### config.mk
export PLATFORM = asap7
export DESIGN_NAME = uart_tx
export DESIGN_NICKNAME = d
export VERILOG_FILES = /design/src/rtl/uart_pkg.sv /design/src/rtl/uart_tx.sv
export SDC_FILE = /design/constraint.sdc
export NUM_CORES = 1
export LEC_CHECK = 0
export ABC_AREA = 1
export BUFFER_PORTS_ARGS = -buffer_cell BUFx2_ASAP7_75t_R
export CAP_MARGIN = 40
export CORE_MARGIN = 0.75
export CORE_UTILIZATION = 60
export CORNER = TC
export DETAILED_ROUTE_END_ITERATION = 8
export PLACE_DENSITY = 0.82
export SLEW_MARGIN = 20
export SYNTH_ARGS = -nofsm -noshare
export SYNTH_HDL_FRONTEND = slang
export SYNTH_SLANG_ARGS = --single-unit
### constraint.sdc
# times in ps, capacitances in fF
create_clock -name clk -period 380 [get_ports clk]
set_clock_uncertainty 15 [all_clocks]
set_input_delay 19 -clock clk [delete_from_list [all_inputs] [get_ports clk]]
set_output_delay 19 -clock clk [all_outputs]
set_load 2 [all_outputs]
### src/rtl/uart_pkg.sv
// Definitions shared by the UART transmit and receive paths: frame FSM states,
// the oversampling ratio and the default frame geometry.
package uart_pkg;

    typedef enum logic [2:0] {
        IDLE   = 3'd0,
        START  = 3'd1,
        DATA   = 3'd2,
        PARITY = 3'd3,
        STOP   = 3'd4
    } uart_state_e;

    localparam int OVERSAMPLE      = 16;
    localparam int DEFAULT_DBIT    = 8;
    localparam int DEFAULT_SB_TICK = 16;

endpackage

### src/rtl/uart_tx.sv
// UART transmitter: start bit, DBIT data bits LSB-first, optional even parity, stop.
// Define UART_TX_PARITY_EN to insert the parity bit between the data and stop bits.
module uart_tx
    import uart_pkg::*;
#(
    parameter int DBIT    = DEFAULT_DBIT,
    parameter int SB_TICK = DEFAULT_SB_TICK
) (
    input  logic            clk,
    input  logic            rst,
    input  logic            s_tick,
    input  logic            tx_start,
    input  logic [DBIT-1:0] din,
    output logic            tx,
    output logic            tx_busy,
    output logic            tx_done_tick
);

    localparam int SW = (SB_TICK > OVERSAMPLE) ? $clog2(SB_TICK) : $clog2(OVERSAMPLE);
    localparam int NW = (DBIT > 1) ? $clog2(DBIT) : 1;

    localparam logic [SW-1:0] BIT_LAST  = SW'(OVERSAMPLE - 1);
    localparam logic [SW-1:0] STOP_LAST = SW'(SB_TICK - 1);
    localparam logic [NW-1:0] N_LAST    = NW'(DBIT - 1);

    uart_state_e     state_q, state_d;
    logic [SW-1:0]   s_cnt_q, s_cnt_d;
    logic [NW-1:0]   n_cnt_q, n_cnt_d;
    logic [DBIT-1:0] b_q,     b_d;
    logic            tx_q,    tx_d;
    logic            busy_q,  busy_d;
    logic            done_c;
`ifdef UART_TX_PARITY_EN
    logic            par_q,   par_d;
`endif

    always_comb begin
        // NOTE: every signal gets a default first so no path leaves one unassigned (no latches).
        state_d = state_q;
        s_cnt_d = s_cnt_q;
        n_cnt_d = n_cnt_q;
        b_d     = b_q;
        done_c  = 1'b0;
`ifdef UART_TX_PARITY_EN
        par_d   = par_q;
`endif

        case (state_q)
            IDLE: begin
                if (tx_start) begin
                    b_d     = din;
                    s_cnt_d = '0;
`ifdef UART_TX_PARITY_EN
                    par_d   = ^din;
`endif
                    state_d = START;
                end
            end
            START: begin
                if (s_tick) begin
                    if (s_cnt_q == BIT_LAST) begin
                        s_cnt_d = '0;
                        n_cnt_d = '0;
                        state_d = DATA;
                    end else begin
                        s_cnt_d = s_cnt_q + 1'b1;
                    end
                end
            end
            DATA: begin
                if (s_tick) begin
                    if (s_cnt_q == BIT_LAST) begin
                        s_cnt_d = '0;
                        b_d     = b_q >> 1;
                        if (n_cnt_q == N_LAST) begin
`ifdef UART_TX_PARITY_EN
                            state_d = PARITY;
`else
                            state_d = STOP;
`endif
                        end else begin
                            n_cnt_d = n_cnt_q + 1'b1;
                        end
                    end else begin
                        s_cnt_d = s_cnt_q + 1'b1;
                    end
                end
            end
`ifdef UART_TX_PARITY_EN
            PARITY: begin
                if (s_tick) begin
                    if (s_cnt_q == BIT_LAST) begin
                        s_cnt_d = '0;
                        state_d = STOP;
                    end else begin
                        s_cnt_d = s_cnt_q + 1'b1;
                    end
                end
            end
`endif
            STOP: begin
                if (s_tick) begin
                    if (s_cnt_q == STOP_LAST) begin
                        s_cnt_d = '0;
                        done_c  = 1'b1;
                        state_d = IDLE;
                    end else begin
                        s_cnt_d = s_cnt_q + 1'b1;
                    end
                end
            end
            default: state_d = IDLE;
        endcase

        // Line level is registered from the next state so the pin changes on the same edge as the FSM.
        case (state_d)
            START:   tx_d = 1'b0;
            DATA:    tx_d = b_d[0];
`ifdef UART_TX_PARITY_EN
            PARITY:  tx_d = par_d;
`endif
            default: tx_d = 1'b1;
        endcase

        busy_d = (state_d != IDLE);
    end

    always_ff @(posedge clk) begin
        // NOTE: sequential state uses non-blocking assignments so all registers update together.
        if (rst) begin
            state_q <= IDLE;
            s_cnt_q <= '0;
            n_cnt_q <= '0;
            b_q     <= '0;
            tx_q    <= 1'b1;
            busy_q  <= 1'b0;
`ifdef UART_TX_PARITY_EN
            par_q   <= 1'b0;
`endif
        end else begin
            state_q <= state_d;
            s_cnt_q <= s_cnt_d;
            n_cnt_q <= n_cnt_d;
            b_q     <= b_d;
            tx_q    <= tx_d;
            busy_q  <= busy_d;
`ifdef UART_TX_PARITY_EN
            par_q   <= par_d;
`endif
        end
    end

    // The done pulse must coincide with the final tick, so it is decoded rather than registered.
    assign tx_done_tick = done_c & ~rst;
    assign tx           = tx_q;
    assign tx_busy      = busy_q;

endmodule

==> metrics.txt <==
largest area contributor in the netlist=DFFHQNx1; Final Max Slew Viols=0; Die Footprint=~56 um^2; worst path buffer plus inverter count=1; Tot GR Track Use=0.0880; R2R setup slack=between 80 and 90 ps; diode count=0; core area=about 34 um^2; max_cap viols=0; largest net degree at the start of global routing=15; reg2reg path depth=6; Num CTS Buffers=3; Worst Hold Class=in2reg; CP required=346 ps; setup ws final=between 60 and 70 ps; Max Root-Sink Buffers=2; critical path launch point type=flip-flop; router iterations before antenna repair=3; register area=just under 6 um^2; dpl hpwl=between 200 and 300 um; final wirelength=about 350 um; GRT overflow=0; Mapped Area=about 21 um^2; Worst VDD drop=between 1.5 and 2 mV; synthesized instance count=170; DR WL/cell=around 1.4 um; Netlist cell types=24; Root Buffer=BUFx2; Port Buffers=14; arrival time worst endpoint=283 ps; Die W=7.45 um; Rel. slew slack=0.673; area delta synth->final=17.8%; Final nets=220; CTS tree=done; Final TNS setup=0 ps; via/cell ratio=5.84; Slowest-stage cell, CP=DFFHQNx1; syn_nets=182; total power=approximately 0.00013 W; largest cells by area after synthesis=DFFHQNx1, AOI21x1, NAND3x1, OAI21x1, NOR2x1; setup violators final=0; Placed Instances=220; I/O Pins=15; Multi-input gate area=about 13 um^2; drt first-iter violations=33; Top delay family on crit path=simple AND/OR/NAND/NOR gates; status=finished, final reports clean; Worst path most repeated cell=NOR2x2; period utilization=0.833; sequential share of the synthesized area=0.274; Syn Area/Cell=0.125 um^2; gpl congestion=~0.50; Antenna Violating Nets Remaining=0; Fin. Hold Viols=0; Least-Margin Pin Slew=between 100 and 150 ps; vias in the first global route=~1500; post-route insts no fill=around 250; LEAKAGE=between 15 and 20 nW; power density cells=roughly 5300 mW/mm^2; H-tree levels=1; Critical R2R Capture=b_q[2]$_SDFFE_PP0P_; Rows=21; Die Y=about 7.5 um; Worst path max stage delay=around 85 ps; Remaining DRCs=0; CP Capture Type=primary output; Synth top area share=0.274; unrepaired setup endpoints after global routing=no; worst skew pair latency=slightly below 50 ps; ratio of cells with drive above 1 in the final layout=0.324; Yosys warning total=1; Starting Density=0.632; end point of the critical path=tx_done_tick; pre-CTS setup slack=about 94 ps; Worst-path clk slew=37 ps; min cycle time layout=around 320 ps; critical path class=reg2out; crit path from=s_cnt_q[0]$_SDFFE_PP0P_; crit path cell chain=NOR2x2, NAND2x2, NOR2x2, AND3x1, BUFx2; Critical Path Stages=5; DR vias=roughly 1500; RR Startpoint=state_q[2]$_SDFF_PP0_; first-pass GRT wire length=641 um; Fmax=3.16 GHz; CP max FO=10; post-synthesis register bit count=20; filler instances=163; Sink Count=20
-- routing by layer --
metal | wire length (um) | global-route usage | up-vias
M7 | 0 | 0 | -
M6 | 0 | 0 | 0
M5 | 6 | 0.0187 | 0
M4 | 20 | 0.0177 | 9
M3 | 190 | 0.191 | 52
M2 | 133 | 0.197 | 767
M1 | - | - | 626
-- cell usage in the layout, fill, tap and decap left out, drive strengths merged --
| cell | instances |
|---|---|
| AND3 | 1 |
| AO21 | 8 |
| AOI21 | 23 |
| AOI211 | 1 |
| AOI22 | 6 |
| BUF | 42 |
| DFFHQN | 20 |
| INV | 30 |
| MAJ | 1 |
| NAND2 | 22 |
| NAND3 | 11 |
| NOR2 | 21 |
| NOR3 | 1 |
| OA21 | 2 |
| OAI21 | 15 |
| OAI22 | 1 |
| XNOR2 | 2 |
-- stage by stage --
step                hold slack (ps)   util  instance area, um^2
floorplan                      10.2      -                 21.3
global placement               29.1  0.681                 22.9
detailed placement             29.3  0.681                 22.9
CTS                           0.536  0.742                 25.0
global route                   3.34  0.744                 25.0
finish                         3.30  0.744                 25.0
-- cell families after synthesis --
kind of cell,after synthesis,share of synthesized area
AOI/OAI and AO/OA,56,0.307
adders and majority gates,1,0.00617
and+or+nand+nor,56,0.304
DFF,20,0.274
buffers and inverters,35,0.0932
xor gates and xnor gates,2,0.0151
-- cell usage after synthesis (all sizes together) --
| cell type | count |
|---|---|
| AOI22 | 6 |
| NAND3 | 11 |
| AO21 | 8 |
| INV | 29 |
| OAI22 | 1 |
| NOR2 | 21 |
| DFFHQN | 20 |
| BUF | 6 |
| OA21 | 2 |
| AND3 | 1 |
| AOI21 | 23 |
| MAJ | 1 |
| AOI211 | 1 |
| OAI21 | 15 |
| NOR3 | 1 |
| XNOR2 | 2 |
| NAND2 | 22 |
-- worst min-delay path by stage --
stage | start | end | slack [ps] | cells past startpoint
after floorplan | din[5] | b_q[5]$_SDFFE_PP0P_ | 10 | 2
after global placement | din[1] | b_q[1]$_SDFFE_PP0P_ | 29 | 3
after detailed placement | din[2] | b_q[2]$_SDFFE_PP0P_ | 29 | 3
after CTS | s_tick | s_cnt_q[3]$_SDFFE_PP0P_ | 0.5 | 4
after global routing | rst | n_cnt_q[1]$_SDFFE_PP0P_ | 3 | 3
final | tx_start | s_cnt_q[0]$_SDFFE_PP0P_ | 3 | 5
-- cell type report --
cell class	instances	share of cell area
multi-input combinational	115	0.537
tap	42	0.0489
timing repair buffer	39	0.114
clock buffer	3	0.00873
clock inverter	1	0.00291
sequential	20	0.233
inverter	29	0.0559
-- power breakdown --
part | internal [W] | switching, W | total (W)
logic | 0.0000135 | 0.0000203 | 0.0000338
clock network | 0.00000932 | 0.0000213 | 0.0000306
registers | 0.0000664 | 0.00000315 | 0.0000695
total | 0.0000892 | 0.0000448 | 0.000134
-- worst register-to-register path: stages (launching register included) --
cell,delay (ps)
DFFHQNx1,95
NAND2x1,33
NOR2x2,30
OAI21x1,41
AO21x1,36
AOI21x1,12
BUFx2,23
-- flip-flops by register name, summed over array words and instances, names as in the netlist --
| signal | flops |
|---|---|
| s_cnt_q | 4 |
| state_q | 3 |
| b_q | 8 |
| n_cnt_q | 3 |
| tx | 1 |
| tx_busy | 1 |
-- timing repair --
item,4_1_cts,5_1_grt
gates resized for setup,0,0
hold buffers,24,1
endpoints found under the hold margin,15,1
setup buffers,0,0
No activity file was read; power rests on OpenSTA's default activity.
